### src/rtl/mod_n_down_counter.sv
// Loadable mod-N down-counter with a shadowed, wrap-synchronised modulus.
// Emits a registered one-cycle borrow pulse after each wrap to zero.
module mod_n_down_counter #(
    parameter int N      = 6,
    parameter int LENGTH = 3
) (
    input  logic              clk,
    input  logic              rst_n,
    input  logic              en,
    input  logic              clr,
    input  logic              load,
    input  logic [LENGTH-1:0] load_val,
    input  logic              top_wr,
    input  logic [LENGTH-1:0] top_val,
    output logic [LENGTH-1:0] counter,
    output logic [LENGTH-1:0] top_active,
    output logic              borrow,
    output logic              zero
);

    generate
        if (N < 1 || N > (1 << LENGTH)) begin : g_bad_n
            $error("mod_n_down_counter: N must lie in 1..2**LENGTH");
        end
    endgenerate

    localparam logic [LENGTH-1:0] RST_TOP = LENGTH'(N - 1);

    logic [LENGTH-1:0] shadow;
    logic              pend;

    function automatic logic [LENGTH-1:0] sat_to_top(input logic [LENGTH-1:0] v,
                                                     input logic [LENGTH-1:0] top);
        return (v > top) ? top : v;
    endfunction

    always_ff @(posedge clk or negedge rst_n) begin
        if (!rst_n) begin
            counter    <= RST_TOP;
            top_active <= RST_TOP;
            shadow     <= RST_TOP;
            pend       <= 1'b0;
            borrow     <= 1'b0;
        end else begin
            borrow <= 1'b0;
            if (top_wr) begin
                shadow <= top_val;
                pend   <= 1'b1;
            end
            if (clr) begin
                // A same-cycle write bypasses the shadow so clear restarts on the newest top.
                if (top_wr) begin
                    top_active <= top_val;
                    counter    <= top_val;
                    pend       <= 1'b0;
                end else if (pend) begin
                    top_active <= shadow;
                    counter    <= shadow;
                    pend       <= 1'b0;
                end else begin
                    counter <= top_active;
                end
            end else if (load) begin
                counter <= sat_to_top(load_val, top_active);
            end else if (en) begin
                if (counter != '0) begin
                    counter <= counter - 1'b1;
                end else begin
                    borrow <= 1'b1;
                    // A write landing on the wrap edge stays pending for the following wrap.
                    if (pend) begin
                        top_active <= shadow;
                        counter    <= shadow;
                        pend       <= top_wr;
                    end else begin
                        counter <= top_active;
                    end
                end
            end
        end
    end

    assign zero = (counter == '0);

endmodule
### config.mk
export PLATFORM = asap7
export DESIGN_NAME = mod_n_down_counter
export DESIGN_NICKNAME = d
export VERILOG_FILES = /design/src/rtl/mod_n_down_counter.sv
export SDC_FILE = /design/constraint.sdc
export NUM_CORES = 1
export LEC_CHECK = 0
export ABC_AREA = 1
export BUFFER_PORTS_ARGS = -buffer_cell BUFx2_ASAP7_75t_R
export CAP_MARGIN = 20
export CELL_PAD_IN_SITES_DETAIL_PLACEMENT = 1
export CELL_PAD_IN_SITES_GLOBAL_PLACEMENT = 1
export CORE_UTILIZATION = 45
export CORNER = TC
export DETAILED_ROUTE_END_ITERATION = 6
export GPL_ROUTABILITY_DRIVEN = 0
export PLACE_DENSITY_LB_ADDON = 0.1
export RECOVER_POWER = 25
export SLEW_MARGIN = 20
export SYNTH_ARGS = -nofsm -noshare
export SYNTH_HDL_FRONTEND = slang
export SYNTH_SLANG_ARGS = --single-unit
### constraint.sdc
# times in ps, capacitances in fF
create_clock -name clk -period 465 [get_ports clk]
set_input_delay 69.75 -clock clk [delete_from_list [all_inputs] [get_ports clk]]
set_output_delay 69.75 -clock clk [all_outputs]
set_load 1 [all_outputs]
# Word-level counts from Yosys, hierarchy flattened
# Index checks and enable logic that the tools add are counted.
# classes
addsub	1
magnitude_cmp	1
n_eq_ne	2
muxes	23
n_reduce_logical	5
# ops
op	n
3-bit 2-to-1 mux	11
1-bit 2-to-1 mux	12
3-bit nonzero test	2
2-bit != test (second input constant)	2
3-bit greater-than comparator	1
3-bit logical NOT	1
3-bit AND reduction	1
3-bit by 1-bit subtractor with 3-bit output (second input constant)	1
2-bit nonzero test	1
# word_totals
ff_bits	11
in_bits	12
out_inout_bits	8
word_cells	37

# Longest topological paths before layout
# Gate-level depths: netlist of run 1.
# depth
depth_word	6
depth_mapped	7
depth_no_buf	7

# Worst setup path after synthesis of run 1
# Ideal clock, no wire load.
# synth_timing
path_type	register to register
from	register counter[1]
to	register top_active[0]
setup_time_ps	27.0
t_arrival_ps	192.2
required_time_ps	438.0
path_slack_ps	245.8
path_stages_with_launch	7
n_path_buf	2
period_less_slack_ps	219.2
cell_sequence	DFFASRHQNx1 > AND3x1 > BUFx6f > AND3x1 > BUFx6f > NAND2x1 > NAND3x1
# synth_between
elab_chain_cells	3
# synth_lines
item	line	text
start: declaration	15	output logic [LENGTH-1:0] counter,
start signal: assignment	54	counter <= top_val;
start signal: assignment	58	counter <= shadow;
start signal: assignment	61	counter <= top_active;
3-bit nonzero test	66	if (counter != '0) begin
2-bit != test (no line)	-	
3-bit AND reduction (no line)	-	
end signal: assignment	53	top_active <= top_val;
end signal: assignment	57	top_active <= shadow;
end signal: assignment	72	top_active <= shadow;
end: declaration	16	output logic [LENGTH-1:0] top_active,
# No other way between the ends.
# A chain may end at the register's enable or synchronous reset.

# Worst setup path in the final report of run 1
# layout_timing
from	register counter[1]
to	output zero
# layout_between
elab_chain_cells	1
# layout_lines
item	line	text
3-bit logical NOT	83	assign zero = (counter == '0);
end: declaration	18	output logic zero
# No other way between the ends.

==> results of run 1 <==
-- where the power goes --
part / internal, W / total, W / switching, W
clock network: 0.00000872 / 0.0000184 / 0.00000971
logic: 0.0000142 / 0.0000332 / 0.0000190
registers: 0.0000259 / 0.0000308 / 0.00000494
total: 0.0000488 / 0.0000824 / 0.0000336
-- registers in the layout (all words and copies together), names as in the netlist --
name	count
shadow	3
top_active	3
counter	3
pend	1
borrow	1
-- cell type report --
| class | count | area, µm² | area share |
|---|---|---|---|
| Sequential cell | 11 | 4.17 | 0.276 |
| Timing Repair Buffer | 19 | 1.39 | 0.0918 |
| Multi-Input combinational cell | 70 | 6.95 | 0.461 |
| Clock buffer | 4 | 0.292 | 0.0193 |
| Inverter | 15 | 0.700 | 0.0464 |
| Tap cell | 38 | 1.11 | 0.0734 |
| Tie cell | 11 | 0.481 | 0.0319 |
-- metrics by stage --
step	setup WS, ps	cell area [µm²]	utilization	hold WS, ps	std cells
6_report	205	15.1	0.567	27.8	168
5_1_grt	198	15.1	0.567	27.9	168
4_1_cts	203	15.1	0.567	28.4	168
3_5_place_dp	229	14.8	0.556	70.9	164
3_3_place_gp	232	14.8	0.556	70.2	164
2_1_floorplan	246	12.8	-	43.1	111
-- worst max-delay path: cells and delay by family (launching register included) --
family,cells,cell delay [ps]
buf+inv,1,26
simple gates,1,45
flops,1,78
-- Yosys cell counts, types with 2 or more instances --
cell	number	area share
INVx2_ASAP7_75t_R	3	0.014
OAI21x1_ASAP7_75t_R	6	0.057
NOR2x1_ASAP7_75t_R	5	0.035
AOI21x1_ASAP7_75t_R	10	0.094
BUFx6f_ASAP7_75t_R	2	0.024
AND3x1_ASAP7_75t_R	5	0.035
AO21x1_ASAP7_75t_R	8	0.057
OA21x2_ASAP7_75t_R	2	0.017
INVx1_ASAP7_75t_R	12	0.043
AND2x2_ASAP7_75t_R	8	0.057
DFFASRHQNx1_ASAP7_75t_R	11	0.34
NAND3x1_ASAP7_75t_R	3	0.039
NAND2x1_ASAP7_75t_R	20	0.14
-- cell families (layout without fill, tap and decap cells) --
group / count (synthesis) / count (layout) / share of synthesized area
compound gates: 27 / 27 / 0.235
buf+inv: 19 / 38 / 0.0956
flops: 11 / 11 / 0.338
other cells: 1 / 11 / 0.00354
simple gates: 43 / 43 / 0.328
-- routing by layer --
metal	wire [µm]	up-vias	track usage	share of wire
M7	0	-	0	0
M6	0	0	0	0
M5	9	0	0.0233	0.039
M4	18	9	0.0195	0.078
M3	109	37	0.115	0.47
M2	94	497	0.139	0.41
M1	-	367	-	-
-- how the worst min path moves through the flow --
stage / to / depth (start not counted)
after global placement: shadow[1] / 2
after global routing: counter[1] / 1
final: counter[1] / 1
after floorplan: counter[0] / 0
after CTS: counter[1] / 1
after detailed placement: shadow[1] / 2
-- placed cells by master, fill, tap and decap left out, types with 2 or more instances in the layout --
cell / synthesis / final
AO21x1_ASAP7_75t_R: 8 / 8
BUFx2_ASAP7_75t_R: 1 / 23
DFFASRHQNx1_ASAP7_75t_R: 11 / 11
OAI21x1_ASAP7_75t_R: 6 / 6
TIEHIx1_ASAP7_75t_R: 1 / 11
NAND3x1_ASAP7_75t_R: 3 / 3
AOI21x1_ASAP7_75t_R: 10 / 10
NOR2x1_ASAP7_75t_R: 5 / 5
INVx2_ASAP7_75t_R: 3 / 3
INVx1_ASAP7_75t_R: 12 / 12
AND2x2_ASAP7_75t_R: 8 / 8
OA21x2_ASAP7_75t_R: 2 / 2
AND3x1_ASAP7_75t_R: 5 / 5
NAND2x1_ASAP7_75t_R: 20 / 20
==> results.md, run 1 <==
- The leakage power of the design is 9.22 nW.
- In this run, post-CTS repair resized a total of 0 instances.
- The kind of capture point of the worst setup path is an output port.
- The largest net degree at the start of global routing is 12.
- The via count of the first global-routing pass was about 940.
- The clock transition at the registers of the reported paths is approximately 23 ps.
- The final layout contains ~140 nets.
- For this run, the slowest stage of the critical path takes 78 ps.
- The cell count after synthesis came out at 101.
- In the global route stage, overall resource usage came out at 0.0604.
- At the pin with the least slew margin, the transition time is ~60 ps.
- The core region is 26.6 µm².
- For this run, the number of Yosys warnings is 1.
- Setup repair after global routing left no endpoint under its margin.
- Clock skew on the completed layout was measured at about 2.7 ps.
- The remaining global-route overflow is 0.
- The number of max-slew violations in the final report is 0.
- The number of post-CTS setup repair buffers is 0.
- The power density over the cells is ~5500 nW/µm².
- The run finished with clean final reports.
- The number of hold buffers added after CTS was 0.
- In this run the tightest slew margin relative to its limit is 0.808.
- The top flip-flop cell by instance count after synthesis is DFFASRHQNx1_ASAP7_75t_R.
- The worst vdd rail ir drop is between 2 and 2.5 mV.
- The tool flagged a number of max-cap violations equal to 0.
- Data on the critical path is required at its endpoint by roughly 400 ps.
- The buffer levels on the longest clock path is 2.
- The proportion of register bits with asynchronous set or reset after synthesis is 1.00.
- The critical path goes through AND3x1 -> BUFx2.
- The pre-antenna-repair detailed-routing pass consisted of 2 iterations.
- In this run the remaining antenna-violating nets after routing total 0.
- The layout-stage area growth over the synthesis result is 22.2%.
- The number of clock sinks seen by CTS is 11.
- Timing would allow up to approximately 3.8 GHz.
- The shortest period the worst path allows is about 260 ps.
- The number of H-tree branching levels is 1.
- The number of rows in the core area is 19.
- The die covers between 50 and 60 µm².
- The path class of the tightest hold or removal check is in -> async.
- The terminus of the critical flop-to-flop path is top_active[1].
- The count of buffers added on input and output ports is 19.
- The initial DRC count is 4.
- The class of the most critical setup path is reg -> out.
- Setup violations remaining at the end of the flow were counted as 0.
- The first global-routing pass estimated 399 µm of wire.
- In this run, CTS created clock tree buffers numbering 3.
- The cell with the largest stage delay on the worst path is DFFASRHQNx1_ASAP7_75t_R.
- After detailed routing, the number of remaining DRC violations is 0.
- The half-perimeter wire length after detailed placement is roughly 200 µm.
- After detailed routing, the total wire length is 231 µm.
- The floorplan die width is roughly 7.2 µm.
- The fraction of layout instances using a drive strength above 1 is 0.285.
- The routed wirelength normalized by instance count is around 1.4 µm.
- The highest net fanout along the worst path is 6.
- Following the worst setup path forward leads to its endpoint at zero.
- The routed via count is a little over 900.
- The buffer cell driving the clock tree root is BUFx2_ASAP7_75t_R.
- A synthesized cell averages 0.122 µm².
- The y dimension of the die is 7.24 µm.
- Tracing the worst setup path back leads to its startpoint at counter[1].
- 0 antenna diodes ended up in the layout.
- For the worst setup path, the data arrival time is 191 ps.
- The share of the Yosys chip area taken by registers is 0.338.
- The final hold violation count is 0.
- The worst register-to-register path has a setup slack of between 200 and 250 ps.
- After synthesis the netlist holds a flip-flop and latch count of 11.
- The later pin in the worst-skew pair is clocked with a latency of between 40 and 50 ps.
- The nature of the critical path startpoint is a register.
- After filler insertion, the fill cell instance count of the layout stands at 220.
- The TritonCTS clock tree is done.
- The startpoint identified for the worst register-to-register timing path is pend.
- After detailed routing, the number of vias per cell comes to about 5.4.
- The number of cells on the worst reg-to-reg path is 6.
- The count of cell types in the netlist is 19.
- The ratio of final minimum period to clock period is 0.560.
- The synthesized area is 12.3 µm².
- 20 I/O pins were placed.
- The setup TNS is 0 ps.
- Total power for the finished layout comes to ~0.000082 W.
- For this configuration, the core starts out at a cell density of 0.464.
Power figures use the tool's default switching activity.
==> run 2, diff against run 1 <==
--- a/config.mk
+++ b/config.mk
@@ -5,12 +5,12 @@
 export SDC_FILE = /design/constraint.sdc
 export NUM_CORES = 1
 export LEC_CHECK = 0
-export ABC_AREA = 1
+export ABC_AREA = 0
 export BUFFER_PORTS_ARGS = -buffer_cell BUFx2_ASAP7_75t_R
 export CAP_MARGIN = 20
 export CELL_PAD_IN_SITES_DETAIL_PLACEMENT = 1
 export CELL_PAD_IN_SITES_GLOBAL_PLACEMENT = 1
-export CORE_UTILIZATION = 45
+export CORE_UTILIZATION = 37
 export CORNER = TC
 export DETAILED_ROUTE_END_ITERATION = 6
 export GPL_ROUTABILITY_DRIVEN = 0
==> constraint.sdc (replaced) <==
# times in ps, capacitances in fF
create_clock -name clk -period 220 [get_ports clk]
set_input_delay 33 -clock clk [delete_from_list [all_inputs] [get_ports clk]]
set_output_delay 33 -clock clk [all_outputs]
set_load 1 [all_outputs]
==> results.md, run 2 <==
- In the synthesized netlist, the cells that appear most often are INVx1_ASAP7_75t_R (14), DFFASRHQNx1_ASAP7_75t_R (11), AO21x1_ASAP7_75t_R (9).
- The final hold violation count is 0 (unchanged).
- The number of stages on the worst setup path came to 5 (+3).
- The half-perimeter wire length after detailed placement was 218 µm (+7.7%).
- The routed wirelength normalized by instance count is 1.53 µm (+11%).
- The wire length of the first global-routing pass was 424 µm (+6.3%).
- Walking the worst path, the cells encountered are BUFx3 -> OR5x1 -> NOR2x1 -> AO21x1 -> AO21x1.
- The ratio of final minimum period to clock period is 1.02.
- The most area-hungry cell type in the Yosys netlist is DFFASRHQNx1_ASAP7_75t_R.
- The count of filler cells inserted in the layout came to 245 (+11%).
- The buffer levels on the longest clock path came to 2 (unchanged).
- The critical path capture point is top_active[2].
- The final reports fail on negative setup slack.
- The startpoint identified for the worst register-to-register timing path is pend.
- The max-cap check violation count is 0 (unchanged).
- On the critical path the largest part of the delay comes from flip-flops.
- The highest layer used for signal routing is M5.
- The residual DRC count is 0 (unchanged).
- The endpoint arrival time on the critical path is 249 ps (+58 ps).
- The detailed-router iteration count before antenna repair was 1 (-1).
- The slack of the worst reg-to-reg path came to -5 ps (-243 ps).
- The register bit count reported by yosys was 11 (unchanged).
- The count of cell types in the netlist is 27 (+8).
- The flip-flop and latch area is 4.17 µm² (unchanged).
- The type of the tightest min-delay check is in -> async.
- Setup repair after global routing could not meet its margin everywhere.
- The length in cells of the worst reg-to-reg path is 5 (-1).
- The number of buffers inserted by port buffering came to 19 (unchanged).
- The leakage power of the design is 12.2 nW (+33%).
- The biggest cell delay along the critical path came to 73 ps (-6 ps).
- The synthesized area was 11.5 µm² (-6.5%).
- The post-route clock skew is 3.74 ps (+0.998 ps).
- The top-level port count came to 20 (unchanged).
- The power density over the cells is 12,300 nW/µm² (+130%).
- The largest registers in the layout are counter: 3 flops, shadow: 3 flops, top_active: 3 flops.
- The number of rows in the core area is 20 (+1).
- The number of buffer and inverter stages on the critical path came to 1 (unchanged).
- The number of routed nets with antenna violations is 0 (unchanged).
- The area share of the largest cell type after synthesis is 0.361 (+0.0234).
- The largest net degree at the start of global routing is 12 (unchanged).
- The detailed-route wire length is 274 µm (+19%).
- The setup TNS was -12.1 ps (-12.1 ps).
- The overall die area is 57.5 µm² (+9.8%).
- The proportion of register bits with asynchronous set or reset after synthesis came to 1.00 (unchanged).
- The total setup violations reported at the end of the flow is 3 (+3).
- The insertion delay of the later-clocked pin in the worst-skew pair was 42 ps (+2 ps).
- The initial DRC count was 0 (-4).
- The sequential share of the synthesized area was 0.361 (+0.0234).
- The y dimension of the die is 7.59 µm (+4.8%).
- After layout, the minimum clock period comes to 225 ps.
- The number of clock sinks seen by CTS is 11 (unchanged).
- The TritonCTS clock tree is done.
- The highest net fanout along the worst path is 4 (-2).
- The count of yosys warnings during synthesis was 1 (unchanged).
- The number of H-tree branching levels came to 1 (unchanged).
- The total track usage is 0.0591 (-0.00128).
- The worst vdd rail ir drop is 5.95 mV (+180%).
- The measured slew at the worst slew-check pin is 62.4 ps (+0.943 ps).
- The number of max-slew violations in the final report is 0 (unchanged).
- Sorting the synthesized cells by area gives the leading types as DFFASRHQNx1_ASAP7_75t_R (36%), AO21x1_ASAP7_75t_R (6.8%), INVx1_ASAP7_75t_R (5.3%).
- The final-stage net count came to 152 (+6.3%).
- The endpoint identified for the worst register-to-register timing path is top_active[2].
- The via density per instance came to 5.77 (+6.5%).
- The number of buffers added by the clock tree synthesis step is 3 (unchanged).
- The cell with the largest stage delay on the worst path is DFFASRHQNx1_ASAP7_75t_R.
- The most frequent cell on the critical path is AO21x1_ASAP7_75t_R.
- Leaving out fill and tap cells, the most frequent cell in the layout is BUFx2_ASAP7_75t_R.
- The count of antenna diodes in the layout was 0 (unchanged).
- The most frequently used cell type in the post-synthesis netlist is INVx1_ASAP7_75t_R.
- The number of cells produced by synthesis is 92 (-8.9%).
- The sum of M4 wire segment lengths after detailed routing is 20 µm (+11%).
- The core outline area is 29.7 µm² (+12%).
- The required time of the critical path is 244 ps (-151 ps).
- The normalized max-slew margin was 0.805 (-0.00295).
- The nature of the critical path startpoint is a register.
- The wire length on M2 came to 104 µm (+11%).
- The run finished, with violations left.
- The post-placement worst setup slack is -5.88 ps (-235 ps).
- CTS placed an instance of BUFx2_ASAP7_75t_R at the clock tree root.
- The floorplan die width came to 7.59 µm (+4.8%).
- The effective utilization at floorplan came to 0.388 (-0.0761).
- The top flip-flop cell by instance count after synthesis is DFFASRHQNx1_ASAP7_75t_R.
- The final worst-path setup slack came to -4.81 ps (-210 ps).
- The multi-input gate area in the final layout is 6.30 µm² (-9.4%).
- The via count of the first global-routing pass came to 955 (+1.4%).
- The fraction of layout instances using a drive strength above 1 was 0.482 (+0.197).
- From synthesis to final layout, the design area changed by 42.8%.
- The remaining global-route overflow came to 0 (unchanged).
- The routed via count is 1,033 (+14%).
- The synthesized area per cell is 0.126 µm² (+2.7%).
- The class of the most critical setup path is reg -> reg.
- The most critical setup path has its startpoint at pend.
- The clock transition at the registers of the reported paths is 25 ps (+2 ps).
- In the layout the commonest cells are BUFx2_ASAP7_75t_R (20), BUFx3_ASAP7_75t_R (14), INVx1_ASAP7_75t_R (12), DFFASRHQNx1_ASAP7_75t_R (11), TIEHIx1_ASAP7_75t_R (11).
- The peak clock frequency supported by timing is roughly 4.4 GHz.
- The sum of M3 wire segment lengths after detailed routing is 138 µm (+27%).
- The kind of capture point of the worst setup path is a register.
==> run 2: power by group <==
part / total [W] / switching (W) / internal [W] / leakage (nW)
Combinational: 0.0000868 / 0.0000373 / 0.0000494 / 9.84
Sequential: 0.0000614 / 0.00000706 / 0.0000543 / 1.89
Clock: 0.0000552 / 0.0000222 / 0.0000329 / 0.512
Total: 0.000203 / 0.0000666 / 0.000137 / 12.2
==> run 2: cells by family after synthesis <==
family / Yosys count / synth area share
buffers and inverters: 19 / 0.0922
and+or+nand+nor: 32 / 0.270
AOI/OAI and AO/OA: 29 / 0.273
DFF: 11 / 0.361
other: 1 / 0.00379
==> run 2: repair_timing <==
action / 4_1_cts / 5_1_grt
setup endpoints to repair: 6 / 9
pin swaps: 2 / 9
hold buffers: 1 / 0
hold endpoints to repair: 11 / 0
resized for setup: 5 / 6
setup buffers: 0 / 4
==> run 2: final cells by class <==
class	instances	area share
clock buffer	4	0.0256
inverter	16	0.0460
multi-input combinational	61	0.382
sequential	11	0.253
tap	40	0.0707
tie	11	0.0292
timing repair buffer	36	0.194
==> run 2: worst min-delay path by stage <==
stage / to / slack, ps / cells after the start
final: borrow / 5 / 2
after global routing: top_active[1] / 5 / 2
after CTS: top_active[1] / 5 / 2
after detailed placement: counter[1] / 40 / 1
after global placement: counter[1] / 41 / 1
after floorplan: counter[0] / 6 / 0
==> run 2: per-layer routing <==
| metal | global-route usage | up-vias |
|---|---|---|
| M2 | 0.124 | 564 |
| M5 | 0.0255 | 0 |
| M4 | 0.0185 | 16 |
| M7 | 0 | - |
| M6 | 0 | 0 |
| M1 | - | 394 |
| M3 | 0.121 | 59 |
==> run 2: metrics by stage <==
stage          utilization  power (W)  area [µm²]  std cells  hold WS (ps)
3_3_place_gp         0.518   0.000139        15.4        171          40.6
2_1_floorplan            -   0.000112        12.0        102          6.33
4_1_cts              0.540   0.000198        16.1        176          5.19
6_report             0.554   0.000203        16.5        179          5.39
3_5_place_dp         0.518   0.000140        15.4        171          39.6
5_1_grt              0.554   0.000210        16.5        179          4.65
==> run 3, diff against run 2 <==
--- a/config.mk
+++ b/config.mk
@@ -7,10 +7,9 @@
 export LEC_CHECK = 0
 export ABC_AREA = 0
 export BUFFER_PORTS_ARGS = -buffer_cell BUFx2_ASAP7_75t_R
-export CAP_MARGIN = 20
 export CELL_PAD_IN_SITES_DETAIL_PLACEMENT = 1
 export CELL_PAD_IN_SITES_GLOBAL_PLACEMENT = 1
-export CORE_UTILIZATION = 37
+export CORE_UTILIZATION = 44
 export CORNER = TC
 export DETAILED_ROUTE_END_ITERATION = 6
 export GPL_ROUTABILITY_DRIVEN = 0
==> constraint.sdc (replaced) <==
# times in ps, capacitances in fF
create_clock -name clk -period 270 [get_ports clk]
set_input_delay 40.5 -clock clk [delete_from_list [all_inputs] [get_ports clk]]
set_output_delay 40.5 -clock clk [all_outputs]
set_load 1 [all_outputs]
==> results.md, run 3 (synthesis results as in run 2) <==
- The number of clock sinks seen by CTS is 11 (unchanged).
- The worst setup path is captured at a register.
- The post-route clock skew is 3.22 ps (-0.520 ps).
- The number of max-slew violations in the final report is 0 (unchanged).
- The final hold violation count is 0 (unchanged).
- The most common cell after layout, fill and taps aside is BUFx2_ASAP7_75t_R.
- The detailed-router iteration count before antenna repair is 2 (+1).
- The effective utilization at floorplan is 0.468 (+0.0799).
- Setup repair after global routing left no endpoint under its margin.
- The highest net fanout along the worst path is 7 (+3).
- The number of buffers inserted by port buffering is 19 (unchanged).
- The class of the most critical setup path is reg -> reg.
- The initial DRC count is 9 (+9).
- The total track usage is 0.0660 (+0.00693).
- The power density over the cells was 10,100 nW/µm² (-18%).
- The residual DRC count is 0 (unchanged).
- The worst vdd rail ir drop is 3.53 mV (-41%).
- The number of routed nets with antenna violations is 0 (unchanged).
- The ratio of final minimum period to clock period is 0.871 (-0.151).
- The TritonCTS clock tree is done.
- The flow ran to the end, and the final reports show no timing, DRC or antenna violations.
- The buffer levels on the longest clock path is 2 (unchanged).
- The top-level port count is 20 (unchanged).
- The total cell area at the placement stage is 14.2 µm² (-8.0%).
- The detailed-route wire length is 249 µm (-9.1%).
- The clock transition at the registers of the reported paths is 24 ps (about the same).
- The number of rows in the core area is 18 (-10%).
- The largest registers in the layout are counter: 3 flops, shadow: 3 flops, top_active: 3 flops.
- The normalized max-slew margin is 0.785 (-0.0202).
- The number of H-tree branching levels is 1 (unchanged).
- The largest net degree at the start of global routing is 12 (unchanged).
- The fraction of layout instances using a drive strength above 1 is 0.387 (-0.0949).
- The wire length of the first global-routing pass is 409 µm (-3.5%).
- The total power of the final layout is 0.000148 W (-27%).
- The number of buffers added by the clock tree synthesis step is 3 (unchanged).
- The setup TNS is 0 ps (+12.1 ps).
- The max-cap check violation count came to 0 (unchanged).
- The core outline area is 24.7 µm² (-17%).
- The required time of the critical path is 308 ps (+64 ps).
- The measured slew at the worst slew-check pin is 68.9 ps (+6.46 ps).
- The via count of the first global-routing pass was 910 (-4.7%).
- The via density per instance is 5.64 (-2.3%).
- The routed wirelength normalized by instance count came to 1.56 µm (+1.7%).
- The y dimension of the die is 7.12 µm (-6.1%).
- The leakage power of the design is 9.66 nW (-21%).
- The insertion delay of the later-clocked pin in the worst-skew pair is 42 ps (about the same).
- The remaining global-route overflow is 0 (unchanged).
- The half-perimeter wire length after detailed placement came to 201 µm (-8.0%).
- The shortest period the worst path allows is 235 ps (+10.4 ps).
- The overall die area is 50.7 µm² (-12%).
- The routed via count came to 902 (-13%).
- The final instance area is 14.7 µm² (-11%).
- The area growth from synthesis to layout is 27.0%.
- The final core utilization came to 0.595 (+0.0402).
- The final-stage net count was 137 (-9.9%).
- The floorplan die width was 7.12 µm (-6.1%).
- The type of the tightest min-delay check is in -> async.
- The number of post-CTS setup repair buffers is 0 (unchanged).
- In the layout the commonest cells are BUFx2_ASAP7_75t_R (23), INVx1_ASAP7_75t_R (14), DFFASRHQNx1_ASAP7_75t_R (11), TIEHIx1_ASAP7_75t_R (11), AO21x1_ASAP7_75t_R (9).
- The count of antenna diodes in the layout is 0 (unchanged).
- The peak clock frequency supported by timing is 4.25 GHz (-4.4%).
- The total setup violations reported at the end of the flow is 0 (-3).
- The nature of the critical path startpoint is a register.
- The buffer cell driving the clock tree root is BUFx2_ASAP7_75t_R.
- The endpoint arrival time on the critical path is 274 ps (+25 ps).
run 3: cell count changes in the layout (fill, tap and decap cells not counted):
| cell | previous run | this run |
|---|---|---|
| INVx1_ASAP7_75t_R | 12 | 14 |
| AO21x2_ASAP7_75t_R | 4 | 2 |
| BUFx2_ASAP7_75t_R | 20 | 23 |
| BUFx6f_ASAP7_75t_R | 5 | 0 |
| AO21x1_ASAP7_75t_R | 7 | 9 |
| INVx2_ASAP7_75t_R | 4 | 2 |
| BUFx3_ASAP7_75t_R | 14 | 1 |
run 3: metrics by stage:
step           setup slack, ps  hold slack, ps  cells
2_1_floorplan             47.9            13.8    102
3_3_place_gp              38.6            47.2    155
3_5_place_dp              37.0            47.5    155
4_1_cts                   35.3            11.9    160
5_1_grt                   29.5            12.0    160
6_report                  34.8            12.8    160
run 3: path summary, 6_finish.rpt:
| check | cells past startpoint | startpoint | slack [ps] | end |
|---|---|---|---|---|
| max | 5 | counter[1] | 35 | top_active[1] |
| min | 2 | rst_n | 13 | shadow[1] |
| max reg2reg | 5 | counter[1] | 35 | top_active[1] |
| min reg2reg | 1 | shadow[0] | 56 | shadow[0] |
| max in group asynchronous | 2 | rst_n | 215 | counter[0] |
| min in group clk | 2 | top_wr | 16 | shadow[0] |
run 3: layer usage:
| metal | routed length [µm] | global-route usage | vias to the layer above |
|---|---|---|---|
| M7 | 0 | 0 | - |
| M6 | 0 | 0 | 0 |
| M5 | 9 | 0.0333 | 0 |
| M4 | 17 | 0.0217 | 10 |
| M3 | 121 | 0.131 | 37 |
| M2 | 100 | 0.136 | 491 |
| M1 | - | - | 364 |
run 3: worst max-delay path, stage by stage (launching register included):
cell	delay [ps]
DFFASRHQNx1_ASAP7_75t_R	86
AND3x4_ASAP7_75t_R	40
AND3x4_ASAP7_75t_R	33
NAND2x1_ASAP7_75t_R	10
OA211x2_ASAP7_75t_R	36
AO21x2_ASAP7_75t_R	25
run 3: power breakdown:
part           internal, W  leakage, nW  switching, W
clock network    0.0000268        0.512     0.0000183
registers        0.0000443         1.89    0.00000861
logic            0.0000260         7.26     0.0000237
run 3: timing repair:
action	4_1_cts	5_1_grt
gates resized for setup	0	0
hold endpoints to repair	5	0
hold buffers	1	0
run 3: cell type report:
class,instances,area [µm²]
Multi-Input combinational cell,61,6.27
Timing Repair Buffer,21,1.55
Sequential cell,11,4.17
Tie cell,11,0.481
Inverter,16,0.729
Fill cell,208,10.0
Clock buffer,4,0.423
Tap cell,36,1.05
